## src/rtl/riscv_pkg.sv

```systemverilog
// rtl/riscv_pkg.sv - shared encodings for the fetch stage and the control unit
// Contents: pc_cnt next-PC select encodings, opcode field bounds, fetch FSM states.
package riscv_pkg;

  localparam logic [1:0] PC_SEQ = 2'b00;
  localparam logic [1:0] PC_BR  = 2'b01;
  localparam logic [1:0] PC_J   = 2'b10;
  localparam logic [1:0] PC_JR  = 2'b11;

  localparam int OPC_MSB = 31;
  localparam int OPC_LSB = 26;

  typedef enum logic [1:0] {
    S_BOOT = 2'd0,
    S_REQ  = 2'd1,
    S_HOLD = 2'd2
  } fetch_state_e;

endpackage

```

## src/rtl/next_pc_calc.sv

```systemverilog
// rtl/next_pc_calc.sv - combinational next-PC select and address adders
// Ports:
//   pc           in   address of the instruction currently in ir
//   jidx         in   ir[25:0], jump target word index
//   pc_cnt       in   next-PC select (seq / branch / jump / jump-reg)
//   branch_taken in   qualifies the branch select
//   br_offset    in   signed word offset for branches
//   rs_val       in   register value for jump-reg
//   next_pc      out  selected next address (wraps mod 2^ADDR_W)
module next_pc_calc
  import riscv_pkg::*;
#(
  parameter int ADDR_W = 32
) (
  input  logic [ADDR_W-1:0] pc,
  input  logic [25:0]       jidx,
  input  logic [1:0]        pc_cnt,
  input  logic              branch_taken,
  input  logic [15:0]       br_offset,
  input  logic [ADDR_W-1:0] rs_val,
  output logic [ADDR_W-1:0] next_pc
);

  logic [ADDR_W-1:0] pc_plus4;
  logic [ADDR_W-1:0] br_disp;
  logic [ADDR_W-1:0] jmp_hi_mask;
  logic [ADDR_W-1:0] jmp_lo;

  assign pc_plus4    = pc + ADDR_W'(4);
  // Word offset becomes a byte displacement: sign-extend, then shift left by 2.
  assign br_disp     = {{(ADDR_W-18){br_offset[15]}}, br_offset, 2'b00};
  // Jumps keep the region bits of pc+4 above the 28-bit jump reach.
  assign jmp_hi_mask = {{(ADDR_W-28){1'b1}}, {28{1'b0}}};
  assign jmp_lo      = {{(ADDR_W-28){1'b0}}, jidx, 2'b00};

  always_comb begin
    next_pc = pc_plus4;
    case (pc_cnt)
      PC_SEQ:  next_pc = pc_plus4;
      PC_BR:   next_pc = branch_taken ? (pc_plus4 + br_disp) : pc_plus4;
      PC_J:    next_pc = (pc_plus4 & jmp_hi_mask) | jmp_lo;
      PC_JR:   next_pc = rs_val & ~ADDR_W'(3);
      default: next_pc = pc_plus4;
    endcase
  end

endmodule

```

## src/rtl/fetch_unit.sv

```systemverilog
// rtl/fetch_unit.sv - instruction fetch stage: PC, imem req/ack, IR, next-PC update
// Optional feature macro: FETCH_PERF_CNT_EN (adds perf_fetched / perf_stall counters).
// Ports:
//   clk, rst_n              clock, async active-low reset
//   imem_req/addr/ack/rdata instruction memory handshake (req held until ack)
//   instr_valid/ready       ir handoff to decode
//   ir, opcode, pc          instruction register, its opcode field and address
//   pc_cnt, branch_taken,
//   br_offset, rs_val       next-PC controls, sampled at the accept edge
//   perf_fetched/stall      (FETCH_PERF_CNT_EN only) accept and stall counters
module fetch_unit
  import riscv_pkg::*;
#(
  parameter int                ADDR_W   = 32,
  parameter int                DATA_W   = 32,
  parameter logic [ADDR_W-1:0] RESET_PC = '0
) (
  input  logic              clk,
  input  logic              rst_n,
  output logic              imem_req,
  output logic [ADDR_W-1:0] imem_addr,
  input  logic              imem_ack,
  input  logic [DATA_W-1:0] imem_rdata,
  output logic              instr_valid,
  input  logic              instr_ready,
  output logic [DATA_W-1:0] ir,
  output logic [5:0]        opcode,
  output logic [ADDR_W-1:0] pc,
  input  logic [1:0]        pc_cnt,
  input  logic              branch_taken,
  input  logic [15:0]       br_offset,
  input  logic [ADDR_W-1:0] rs_val
`ifdef FETCH_PERF_CNT_EN
  ,
  output logic [31:0]       perf_fetched,
  output logic [31:0]       perf_stall
`endif
);

  fetch_state_e      state_q, state_d;
  logic [ADDR_W-1:0] pc_q, pc_d;
  logic [DATA_W-1:0] ir_q, ir_d;
  logic              req_q, req_d;
  logic              valid_q, valid_d;
  logic [ADDR_W-1:0] next_pc;

  next_pc_calc #(.ADDR_W(ADDR_W)) u_next_pc (
    .pc           (pc_q),
    .jidx         (ir_q[25:0]),
    .pc_cnt       (pc_cnt),
    .branch_taken (branch_taken),
    .br_offset    (br_offset),
    .rs_val       (rs_val),
    .next_pc      (next_pc)
  );

  // req/valid are registered alongside the state so they change on the same edge.
  always_comb begin
    state_d = state_q;
    pc_d    = pc_q;
    ir_d    = ir_q;
    req_d   = req_q;
    valid_d = valid_q;
    case (state_q)
      S_BOOT: begin
        state_d = S_REQ;
        req_d   = 1'b1;
      end
      S_REQ: begin
        if (imem_ack) begin
          ir_d    = imem_rdata;
          valid_d = 1'b1;
          req_d   = 1'b0;
          state_d = S_HOLD;
        end
      end
      S_HOLD: begin
        if (instr_ready) begin
          pc_d    = next_pc;
          valid_d = 1'b0;
          req_d   = 1'b1;
          state_d = S_REQ;
        end
      end
      default: begin
        state_d = S_BOOT;
        req_d   = 1'b0;
        valid_d = 1'b0;
      end
    endcase
  end

  always_ff @(posedge clk or negedge rst_n) begin
    if (!rst_n) begin
      state_q <= S_BOOT;
      pc_q    <= RESET_PC;
      ir_q    <= '0;
      req_q   <= 1'b0;
      valid_q <= 1'b0;
    end else begin
      state_q <= state_d;
      pc_q    <= pc_d;
      ir_q    <= ir_d;
      req_q   <= req_d;
      valid_q <= valid_d;
    end
  end

  assign imem_req    = req_q;
  assign imem_addr   = pc_q;
  assign instr_valid = valid_q;
  assign ir          = ir_q;
  assign opcode      = ir_q[OPC_MSB:OPC_LSB];
  assign pc          = pc_q;

`ifdef FETCH_PERF_CNT_EN
  logic [31:0] perf_fetched_q, perf_fetched_d;
  logic [31:0] perf_stall_q, perf_stall_d;
  logic        accept, stall;

  assign accept = (state_q == S_HOLD) && instr_ready;
  assign stall  = ((state_q == S_REQ) && !imem_ack) ||
                  ((state_q == S_HOLD) && !instr_ready);

  always_comb begin
    perf_fetched_d = perf_fetched_q + 32'(accept);
    perf_stall_d   = perf_stall_q + 32'(stall);
  end

  always_ff @(posedge clk or negedge rst_n) begin
    if (!rst_n) begin
      perf_fetched_q <= '0;
      perf_stall_q   <= '0;
    end else begin
      perf_fetched_q <= perf_fetched_d;
      perf_stall_q   <= perf_stall_d;
    end
  end

  assign perf_fetched = perf_fetched_q;
  assign perf_stall   = perf_stall_q;
`endif

endmodule

```

## config.mk

```make
export PLATFORM = ihp-sg13g2
export DESIGN_NAME = fetch_unit
export DESIGN_NICKNAME = d
export VERILOG_FILES = /design/src/rtl/riscv_pkg.sv /design/src/rtl/next_pc_calc.sv /design/src/rtl/fetch_unit.sv
export SDC_FILE = /design/constraint.sdc
export NUM_CORES = 1
export LEC_CHECK = 0
export BUFFER_PORTS_ARGS = -buffer_cell sg13g2_buf_2
export CAP_MARGIN = 30
export CORE_MARGIN = 25
export CORE_UTILIZATION = 50
export CTS_CLUSTER_SIZE = 5
export DETAILED_ROUTE_END_ITERATION = 12
export MAX_ROUTING_LAYER = Metal4
export PLACE_DENSITY = 0.85
export SLEW_MARGIN = 20
export SYNTH_ARGS = -nofsm -noshare
export SYNTH_HDL_FRONTEND = slang
export SYNTH_HIERARCHICAL = 1
export SYNTH_SLANG_ARGS = --single-unit
```

## constraint.sdc

```tcl
create_clock -name clk -period 3.4 [get_ports clk]
set_input_delay 0.68 -clock clk [delete_from_list [all_inputs] [get_ports clk]]
set_output_delay 0.68 -clock clk [all_outputs]
set_load 0.02 [all_outputs]
```

# Word-level counts from Yosys, hierarchy flattened
# Index checks and enable logic that the tools add are counted.
word_totals:
  ff_bits: 68
  inputBits: 87
classes:
  add_sub_neg: 2
  n_mux: 11
  reduce_logical: 6
  bitwise_logic: 2
  n_eq_ne: 7
ops:
  columns: ["op", "n"]
  rows:
  - ["case mux 32 bit (4 select lines)", 1]
  - ["adder 32 x 3 -> 32 bit (second input constant)", 1]
  - ["adder 32 bit", 1]
  - ["2-to-1 mux 32 bit", 1]
  - ["OR 32 x 28 -> 32 bit", 1]
  - ["equality test 2 bit (second input constant)", 3]
  - ["case mux 1 bit (3 select lines)", 2]
  - ["case mux 2 bit (3 select lines)", 1]
  - ["AND reduction 2 bit", 3]
  - ["equality test 2 x 1 -> 1 bit (second input constant)", 2]
  - ["zero test 2 bit", 2]
  - ["2-to-1 mux 1 bit", 4]
  - ["2-to-1 mux 2 bit", 2]
  - ["!= test 2 bit (second input constant)", 2]
  - ["AND reduction 3 bit", 1]
  - ["inverter 1 bit", 1]

# Longest topological paths before layout
# Gate-level depths: netlist of run 1.
logic_depth:
  depth_word: 4
  mapped_depth: 15
  ltp_nobuf: 12

# Cells and area by module
# Netlist of run 1, hierarchy kept.
by_module_without_submodules:
  columns: ["mod", "instances", "cells_per_inst", "seq_area_each_um2", "area_per_inst_um2"]
  rows:
  - ["next_pc_calc", 1, 616, 0.0, 6338.9]
  - ["fetch_unit", 1, 186, 3282.2, 4980.5]

# Worst setup path before layout of run 1
# Ideal clock, no wire load.
synth_timing:
  path_type: "input port to flip-flop"
  start: "in br_offset[5]"
  end: "reg pc_q[28] (netlist: imem_addr[28])"
  n_path_buf: 2
  arrival_time_ns: 2.601
  t_required_ns: 3.280
  setup_ns: 0.120
  stages: 14
  path_slack_ns: 0.679
  path_cell_list: "buf_1 > nand4_1 > a21o_1 > a221oi_1 > and4_1 > o21ai_1 > a221oi_1 > buf_2 > nor3_2 > nor4_2 > mux2_2 > and4_1 > nor4_2 > mux2_1"
synth_between:
  elab_chain_cells: 3
synth_lines:
  columns: ["element", "line", "text"]
  rows:
  - ["start, declared", "fetch_unit.sv:31", "input logic [15:0] br_offset,"]
  - ["adder 32 bit", "next_pc_calc.sv:40", "PC_BR: next_pc = branch_taken ? (pc_plus4 + br_disp) : pc_plus4;"]
  - ["2-to-1 mux 32 bit", "next_pc_calc.sv:40", null]
  - ["case mux 32 bit (4 select lines)", "next_pc_calc.sv:38", "case (pc_cnt)"]
  - ["via next_pc[28]", "fetch_unit.sv:45", "logic [ADDR_W-1:0] next_pc;"]
  - ["end signal, assigned", "fetch_unit.sv:102", "pc_q <= pc_d;"]
  - ["end, declared", "fetch_unit.sv:41", "logic [ADDR_W-1:0] pc_q, pc_d;"]
# The timed path passes the listed nets, and every way through them passes these cells.
# A chain may end at the register's enable or synchronous reset.

# Worst setup path in the final report of run 1
layout_timing:
  start: "reg pc_q[7] (netlist: imem_addr[7])"
  end: "reg pc_q[28] (netlist: imem_addr[28])"
layout_between:
  elab_chain_cells: 4
  elab_cells_between_ends: 5
  classes_between: "2 x add/sub; 2 x mux; 1 x bitwise"
layout_lines:
  columns: ["element", "line", "text"]
  rows:
  - ["adder 32 x 3 -> 32 bit *", "next_pc_calc.sv:29", "assign pc_plus4 = pc + ADDR_W'(4);"]
  - ["adder 32 bit", "next_pc_calc.sv:40", null]
  - ["2-to-1 mux 32 bit", "next_pc_calc.sv:40", null]
  - ["case mux 32 bit (4 select lines) *", "next_pc_calc.sv:38", null]
  - ["via next_pc[28]", "fetch_unit.sv:45", null]
# The timed path passes the listed nets; every way through them passes the cells marked *.

==> results of run 1 <==
[metal layers]
layer,wire [µm],vias to the layer above
Metal5,0,-
Metal4,1470,0
Metal2,14000,2931
Metal1,-,3209
Metal3,14000,264
[final cells by class]
class	count	area, µm²	share of cell area, %
clock buffers	17	749	5.61
inverters	31	169	1.26
flip-flops and latches	67	3280	24.6
clock inverters	13	70.8	0.530
multi-input cells	606	6850	51.2
repair buffers	262	2240	16.8
[power by group]
part           switching [mW]  internal (mW)
Clock                   0.305          0.715
Sequential              0.263           1.58
Combinational            1.31           1.02
Total                    1.88           3.31
[worst max path at each step]
stage,from,end,slack (ps),depth (start not counted)
floorplan,br_offset[5],imem_addr[28],680,14
global placement,br_offset[2],imem_addr[28],310,14
detailed placement,br_offset[0],imem_addr[28],300,14
CTS,imem_addr[7],imem_addr[24],530,13
global route,imem_addr[7],imem_addr[24],280,13
finish,imem_addr[7],imem_addr[28],450,13
[kinds of logic (layout without fill, tap and decap cells)]
kind of cell              count (synthesis)  count (layout)  synth area share [%]
xor gates and xnor gates                 45              45                  5.77
buffers and inverters                   129             323                  10.5
and+or+nand+nor                         334             334                  27.9
DFF                                      67              67                  29.0
AOI/OAI and AO/OA                       144             144                  12.9
muxes                                    83              83                  13.9
[placed cells by master, fill, tap and decap left out, drive strengths merged, types with 17 or more instances in the layout]
cell type / instances
a21oi: 49
a22oi: 17
and2: 24
buf: 279
dfrbpq: 67
inv: 44
mux2: 80
nand2: 70
nand2b: 20
nand3: 33
nor2: 68
nor3: 30
nor4: 20
o21ai: 56
xnor2: 29
[sequential cells by signal, summed over array words and instances, names as in the netlist]
register / count
imem_addr: 32
instr_valid: 1
state_q: 2
ir: 32
[worst max-delay path: stages (launching register included)]
cell      delay [ps]
dfrbpq_1         260
nand3_1          410
o21ai_1          240
a21o_1           160
and4_1           180
o21ai_1          170
a221oi_1         190
buf_1            190
nor3_2            80
nor4_2           330
mux2_2           260
and4_1           100
nor4_2           130
mux2_1           120
==> reports/qor.yml, run 1 <==
rows: 39
place_area_mm2: 0.0125
cts_tree: "built"
min_from: "instr_valid"
yosys-top-cells-area: "dfrbpq_1 29%, mux2_1 12%, o21ai_1 4.5%"
antenna-diode-count: 0
die_w_um: 200
crit_type: "flip-flop to flip-flop"
cts_setup_buffers: 0
initial_core_util_pct: 51.3
drc: 0
stdcell_count: 996
die_y_um: 200
p_total_mw: 5.19
hold_viol: 0
violations: "fanout limit"
grt_pass1_wl_mm: 43.6
use_metal4_pct: 0.179
timing.fmax_mhz: 339
synth.avg_cell_area_um2: 14.1
irDropWorstVdd_mv: 14.4
ys_ff_latch: 67
grt_antenna_before_repair: 0
rr_worst_depth: 13
via_per_inst: 6.43
status: "complete, but fails checks"
cap_violations: 0
antenna_left: 0
ys.warnings.count: 4
grtUsagemetal2_pct: 22.9
finalSetupTns_ps: 0
clock_latency_ps: 290
holdCritPathClass: "flip-flop to flip-flop"
fanout_violations: 1
cts_htree_levels: 4
gp_congestion: 0.742
area_growth_pct: 18.0
r2r-start: "imem_addr[7]"
maxSlewViolCount: 0
ctsResizeCount: 0
wl_per_cell_um: 29.6
post-route-util_pct: 60.5
arrival_ps: 3130
portBuffers: 188
synth.largest_area_cell: "dfrbpq_1"
fin_worst_skew_ps: 2.37
dieArea_mm2: 0.0402
dr.pass1.iters: 4
netlist_area_mm2: 0.0113
fin_nets: 1072
dp.cells: 966
hold_slack_ps: 308
worstPathMaxFanout: 8
required_ps: 3580
holdPathStages: 2
wirelength_mm: 29.5
p_leak_nw: 634
synth_top_cell_area_share_pct: 29.0
drt-initial-drc-count: 353
cts_made_buffers: 17
p_per_area_mw_per_mm2: 389
top_usage_layer: "Metal2"
layout_setup_ws_ps: 449
synth_top_flop_cell: "dfrbpq_1"
netlist_top_cells_count: "75 x mux2_1, 69 x buf_1, 67 x dfrbpq_1, 67 x nand2_1, 66 x nor2_1"
rsz0062_at_grt: "false"
cts_num_sinks: 67
first_global_vias: 6211
grt_overflow: 0
vias: 6404
worst_slew_pin_slew_ps: 521
track_usage_pct: 13.4
synth_seq_area_share_pct: 29.0
root_buffer: "buf_8"
grt_max_degree: 17
start_kind: "flip-flop"
taps: 0
drive_gt1_share_pct: 23.4
final_area_mm2: 0.0134
hold_buffers: 0
setup_viol: 0
synth_nets: 889
r2r_end: "imem_addr[28]"
nFillCells: 1182
yosys.cell_types.count: 39
slew_headroom_pct: 79.2
syn_inst: 802
finalCritPeriodShare_pct: 86.8
whs_endpoint: "instr_valid"
design.core.area_mm2: 0.0221
clk_pin_slew_worst_paths_ps: 30
dp_slack_ps: 297
grt_use_metal3_pct: 16.2
cts_buffer_depth: 2
ff2ff_setup_slack_ps: 450
post-dp-hpwl_mm: 24.2
crit_path_end_kind: "flip-flop"
synth_most_common_cell: "mux2_1"
min_period_ps: 2950
num_io_pins: 191
Power figures use the tool's default switching activity.
==> run 2, diff against run 1 <==
--- a/config.mk
+++ b/config.mk
@@ -7,10 +7,9 @@
 export LEC_CHECK = 0
 export BUFFER_PORTS_ARGS = -buffer_cell sg13g2_buf_2
 export CAP_MARGIN = 30
-export CORE_MARGIN = 25
 export CORE_UTILIZATION = 50
-export CTS_CLUSTER_SIZE = 5
 export DETAILED_ROUTE_END_ITERATION = 12
+export GPL_TIMING_DRIVEN = 0
 export MAX_ROUTING_LAYER = Metal4
 export PLACE_DENSITY = 0.85
 export SLEW_MARGIN = 20
==> reports/qor.yml, run 2 (synthesis results as in run 1) <==
cp_slowest_cell: "nor4_2"  # was nand3_1
hold_viol: 0  # unchanged
portBuffers: 181  # was 188
wl_metal2_mm: 14.4  # was 14.0 mm
design.core.area_mm2: 0.0221  # unchanged
rows: 39  # unchanged
finalCritPeriodShare_pct: 91.5  # was 86.8%
drive_gt1_share_pct: 24.0  # was 23.4%
worst_slew_pin_slew_ps: 466  # was 521 ps
ctsResizeCount: 0  # unchanged
status: "complete, but fails checks"  # unchanged
cts_htree_levels: 4  # unchanged
wirelength_mm: 32.7  # was 29.5 mm
grt_overflow: 0  # unchanged
dieArea_mm2: 0.0344  # was 0.0402 mm²
fin_worst_skew_ps: 12.9  # was 2.37 ps
grt_pass1_wl_mm: 48.1  # was 43.6 mm
track_usage_pct: 17.4  # was 13.4%
cts_setup_buffers: 0  # unchanged
violations: "fanout limit"  # unchanged
finalSetupTns_ps: 0  # unchanged
rsz0062_at_grt: "false"  # unchanged
post-dp-hpwl_mm: 25.9  # was 24.2 mm
drt-initial-drc-count: 723  # was 353
vias: 6983  # was 6404
crit_chain: "buf_16, buf_1, nand4_1, buf_2, buf_1, o21ai_1, a21o_1, and4_1, o21ai_1, a221oi_1, buf_2, nor3_2, nor4_2, mux2_2, and4_1, nor4_2, mux2_1"  # was nand3_1, o21ai_1, a21o_1, and4_1, o21ai_1, a221oi_1, buf_1, nor3_2, nor4_2, mux2_2, and4_1, nor4_2, mux2_1
p_per_area_mw_per_mm2: 384  # was 389 mW/mm²
antenna-diode-count: 0  # unchanged
use_metal4_pct: 1.16  # was 0.179%
fin_nets: 1140  # was 1072
drc: 0  # unchanged
p_leak_nw: 594  # was 634 nW
metal3WireLength_mm: 15.1  # was 14.0 mm
grt_max_degree: 17  # unchanged
top_usage_layer: "Metal2"  # unchanged
slew_headroom_pct: 81.4  # was 79.2%
required_ps: 3580  # about the same
clock_latency_ps: 300  # was 290 ps
route.metal4.wl_mm: 3.21  # was 1.47 mm
place_area_mm2: 0.0133  # was 0.0125 mm²
timing.fmax_mhz: 321  # was 339 MHz
die_w_um: 185  # was 200 µm
dr.pass1.iters: 7  # was 4
grt_use_metal3_pct: 20.4  # was 16.2%
die_y_um: 185  # was 200 µm
grtUsagemetal2_pct: 29.6  # was 22.9%
start_kind: "flip-flop"  # unchanged
crit_type: "flip-flop to flip-flop"  # unchanged
via_per_inst: 6.56  # was 6.43
arrival_ps: 3300  # was 3130 ps
max_stage_delay_ps: 330  # was 410 ps
cap_violations: 0  # unchanged
min_period_ps: 3110  # was 2950 ps
final_area_mm2: 0.0142  # was 0.0134 mm²
grt_antenna_before_repair: 0  # unchanged
root_buffer: "buf_8"  # unchanged
first_global_vias: 6728  # was 6211
crit_path_end_kind: "flip-flop"  # unchanged
fanout_violations: 1  # unchanged
antenna_left: 0  # unchanged
hold_buffers: 0  # unchanged
irDropWorstVdd_mv: 5.84  # was 14.4 mV
taps: 0  # unchanged
cts_made_buffers: 17  # unchanged
clk_pin_slew_worst_paths_ps: 30  # about the same
worstPathMaxFanout: 8  # unchanged
maxSlewViolCount: 0  # unchanged
num_io_pins: 191  # unchanged
layout_common_cells: "190 x buf_2, 119 x buf_1, 75 x mux2_1, 67 x nand2_1, 67 x dfrbpq_1"  # was 188 x buf_2, 75 x mux2_1, 74 x buf_1, 67 x nand2_1, 67 x dfrbpq_1
setup_viol: 0  # unchanged
gp_congestion: 0.741  # was 0.742
final_common_cell: "buf_2"  # unchanged
area_growth_pct: 25.0  # was 18.0%
holdCritPathClass: "flip-flop to flip-flop"  # unchanged
cts_num_sinks: 67  # unchanged
wl_per_cell_um: 30.7  # was 29.6 µm
initial_core_util_pct: 51.3  # unchanged
cts_buffer_depth: 2  # unchanged
cts_tree: "built"  # unchanged
-- run 2: cell types whose count changed in the layout (fill, tap and decap cells not counted), sizes merged --
cell,previous run,this run
dlygate4sd2,0,1
buf,279,346
-- run 2: metrics by stage --
step           total power [mW]  utilization [%]  worst slack [ps]  hold slack, ps  std cells
2_1_floorplan              3.52                -               679             294        802
3_3_place_gp               4.26             58.7               276             289        983
3_5_place_dp               4.38             60.3               219             295       1032
4_1_cts                    5.43             64.0               187             299       1062
5_1_grt                    5.70             64.1               103             319       1064
6_report                   5.44             64.1               288             301       1064
-- run 2: worst paths after layout --
kind / endpoint / slack [ps] / cells after the start / from
hold reg to reg: instr_valid / 300 / 2 / instr_valid
min in group asynchronous: state_q[0] / 840 / 2 / rst_n
setup / recovery: imem_addr[28] / 290 / 17 / imem_addr[2]
max in group asynchronous: ir[23] / 2070 / 4 / rst_n
setup reg to reg: imem_addr[28] / 290 / 17 / imem_addr[2]
hold / removal: instr_valid / 300 / 2 / instr_valid
-- run 2: power by group --
group          internal, mW  switching [mW]
Combinational          1.19            1.37
Clock                 0.715           0.307
Sequential             1.58           0.266
-- run 2: layout make-up --
cell class,instances,area [µm²]
clock inverter,13,70.8
timing repair buffer,232,2010
fill,1153,7920
clock buffer,17,749
sequential,67,3280
buffer,98,1020
inverter,31,169
multi-input combinational,606,6850
-- run 2: critical path, delay by kind of cell, from the launching register on --
| kind | cells | cell delay, ps |
|---|---|---|
| simple gates | 6 | 910 |
| flops | 1 | 240 |
| buf+inv | 5 | 720 |
| mux | 2 | 390 |
| compound gates | 4 | 740 |
-- run 2: routing by layer --
| metal | part of all wire [%] | up-vias |
|---|---|---|
| Metal3 | 46 | 444 |
| Metal2 | 44 | 3176 |
| Metal1 | - | 3363 |
| Metal5 | 0 | - |
| Metal4 | 9.8 | 0 |
==> run 3, diff against run 2 <==
--- a/config.mk
+++ b/config.mk
@@ -7,11 +7,11 @@
 export LEC_CHECK = 0
 export BUFFER_PORTS_ARGS = -buffer_cell sg13g2_buf_2
 export CAP_MARGIN = 30
-export CORE_UTILIZATION = 50
+export CORE_UTILIZATION = 45
 export DETAILED_ROUTE_END_ITERATION = 12
 export GPL_TIMING_DRIVEN = 0
 export MAX_ROUTING_LAYER = Metal4
-export PLACE_DENSITY = 0.85
+export PLACE_DENSITY = 0.78
 export SLEW_MARGIN = 20
 export SYNTH_ARGS = -nofsm -noshare
 export SYNTH_HDL_FRONTEND = slang
==> reports/qor.yml, run 3 (synthesis results as in run 1) <==
status: "complete, but fails checks"  # unchanged
violations: "fanout limit"  # unchanged
num_io_pins: 191  # unchanged
drc: 0  # unchanged
route.metal4.wl_mm: 2.36  # was 3.21 mm
place_area_mm2: 0.0133  # about the same
final_area_mm2: 0.0142  # about the same
via_per_inst: 6.36  # was 6.56
grt_overflow: 0  # unchanged
cp_num_buf_inv: 5  # unchanged
holdCritPathClass: "flip-flop to flip-flop"  # unchanged
cts_htree_levels: 4  # unchanged
fanout_violations: 1  # unchanged
wirelength_mm: 32.4  # was 32.7 mm
antenna-diode-count: 0  # unchanged
antenna_left: 0  # unchanged
slew_headroom_pct: 80.4  # was 81.4%
wl_metal2_mm: 14.6  # was 14.4 mm
area_growth_pct: 25.2  # was 25.0%
cp_slowest_cell: "nor4_1"  # was nor4_2
wl_per_cell_um: 30.4  # was 30.7 µm
finalCritPeriodShare_pct: 91.7  # was 91.5%
root_buffer: "buf_8"  # unchanged
finalSetupTns_ps: 0  # unchanged
drive_gt1_share_pct: 23.9  # was 24.0%
grt_max_degree: 17  # unchanged
design.core.area_mm2: 0.0245  # was 0.0221 mm²
crit_type: "flip-flop to flip-flop"  # unchanged
portBuffers: 181  # unchanged
track_usage_pct: 15.8  # was 17.4%
min_period_ps: 3120  # was 3110 ps
worst_slew_pin_slew_ps: 491  # was 466 ps
cts_made_buffers: 17  # unchanged
maxSlewViolCount: 0  # unchanged
cts_num_sinks: 67  # unchanged
crit_path_end_kind: "flip-flop"  # unchanged
grt_pass1_wl_mm: 48.0  # was 48.1 mm
p_per_area_mw_per_mm2: 383  # was 384 mW/mm²
metal3WireLength_mm: 15.3  # was 15.1 mm
arrival_ps: 3300  # about the same
post-dp-hpwl_mm: 26.2  # was 25.9 mm
taps: 0  # unchanged
gp_congestion: 0.753  # was 0.741
p_leak_nw: 735  # was 594 nW
max_stage_delay_ps: 430  # was 330 ps
drt-initial-drc-count: 463  # was 723
clk_pin_slew_worst_paths_ps: 30  # about the same
cap_violations: 0  # unchanged
first_global_vias: 6746  # was 6728
die_y_um: 194  # was 185 µm
vias: 6783  # was 6983
crit_family: "simple AND/OR/NAND/NOR gates"  # unchanged
hold_slack_ps: 313  # was 301 ps
rows: 41  # was 39
clock_latency_ps: 300  # about the same
setup_viol: 0  # unchanged
required_ps: 3580  # about the same
worstPathMaxFanout: 8  # unchanged
crit_chain: "buf_8, buf_1, nand4_1, buf_2, buf_1, nor4_1, mux2_1, nor4_1, a21oi_1, nand2_1, inv_1, nor4_2, mux2_2, and4_1, nor4_2, mux2_1"  # was buf_16, buf_1, nand4_1, buf_2, buf_1, o21ai_1, a21o_1, and4_1, o21ai_1, a221oi_1, buf_2, nor3_2, nor4_2, mux2_2, and4_1, nor4_2, mux2_1
hold_viol: 0  # unchanged
initial_core_util_pct: 46.3  # was 51.3%
fin_nets: 1142  # was 1140
post-route-util_pct: 57.9  # was 64.1%
cts_buffer_depth: 2  # unchanged
rsz0062_at_grt: "false"  # unchanged
dieArea_mm2: 0.0375  # was 0.0344 mm²
start_kind: "flip-flop"  # unchanged
cts_tree: "built"  # unchanged
ff2ff_setup_slack_ps: 280  # was 290 ps
die_w_um: 194  # was 185 µm
nFillCells: 1382  # was 1153
irDropWorstVdd_mv: 6.52  # was 5.84 mV
layout_common_cells: "190 x buf_2, 121 x buf_1, 75 x mux2_1, 67 x nand2_1, 67 x dfrbpq_1"  # was 190 x buf_2, 119 x buf_1, 75 x mux2_1, 67 x nand2_1, 67 x dfrbpq_1
dr.pass1.iters: 4  # was 7
final_common_cell: "buf_2"  # unchanged
fin_worst_skew_ps: 5.66  # was 12.9 ps
grt_antenna_before_repair: 0  # unchanged
timing.fmax_mhz: 321  # about the same
[run 3: worst min-delay path, stage by stage, from the launching register on]
cell and delay (ps):
dfrbpq_1 190, nand2_1 40, o21ai_1 40
[run 3: cell type report]
class / count / area, µm² / share of cell area (%)
Clock inverter: 13 / 70.8 / 0.499
Multi-Input combinational cell: 606 / 6850 / 48.3
Sequential cell: 67 / 3280 / 23.2
Inverter: 31 / 169 / 1.19
Clock buffer: 17 / 749 / 5.29
Timing Repair Buffer: 234 / 2030 / 14.3
Buffer: 98 / 1020 / 7.21
[run 3: path summary, 6_finish.rpt]
kind,start,endpoint,cells after the start
max,imem_addr[5],imem_addr[28],16
min,instr_valid,instr_valid,2
max reg2reg,imem_addr[5],imem_addr[28],16
min reg2reg,instr_valid,instr_valid,2
max in group asynchronous,rst_n,ir[17],5
min in group asynchronous,rst_n,imem_addr[6],2
[run 3: stage by stage]
stage                     cells  total power [mW]  worst slack, ps
after floorplan             802              3.52              679
after global placement      983              4.28              255
after detailed placement   1033              4.38              173
after CTS                  1063              5.42              244
after global routing       1066              5.70             87.2
final                      1066              5.42              283
[run 3: power by group]
part | internal, mW | switching, mW
Sequential | 1.58 | 0.266
Combinational | 1.19 | 1.36
Clock | 0.715 | 0.309
Total | 3.49 | 1.93
[run 3: what timing repair did]
item,CTS,global route
resized for setup,0,0
hold buffers,0,0
endpoints found under the hold margin,0,0
endpoints found under the setup margin,0,3
setup buffers,0,3
[run 3: per-layer routing]
metal   vias up  part of all wire [%]  GRT usage (%)
Metal2     3083                    45           26.5
Metal4        0                   7.3          0.783
Metal5        -                     0              -
Metal1     3347                     -              -
Metal3      353                    47           19.2
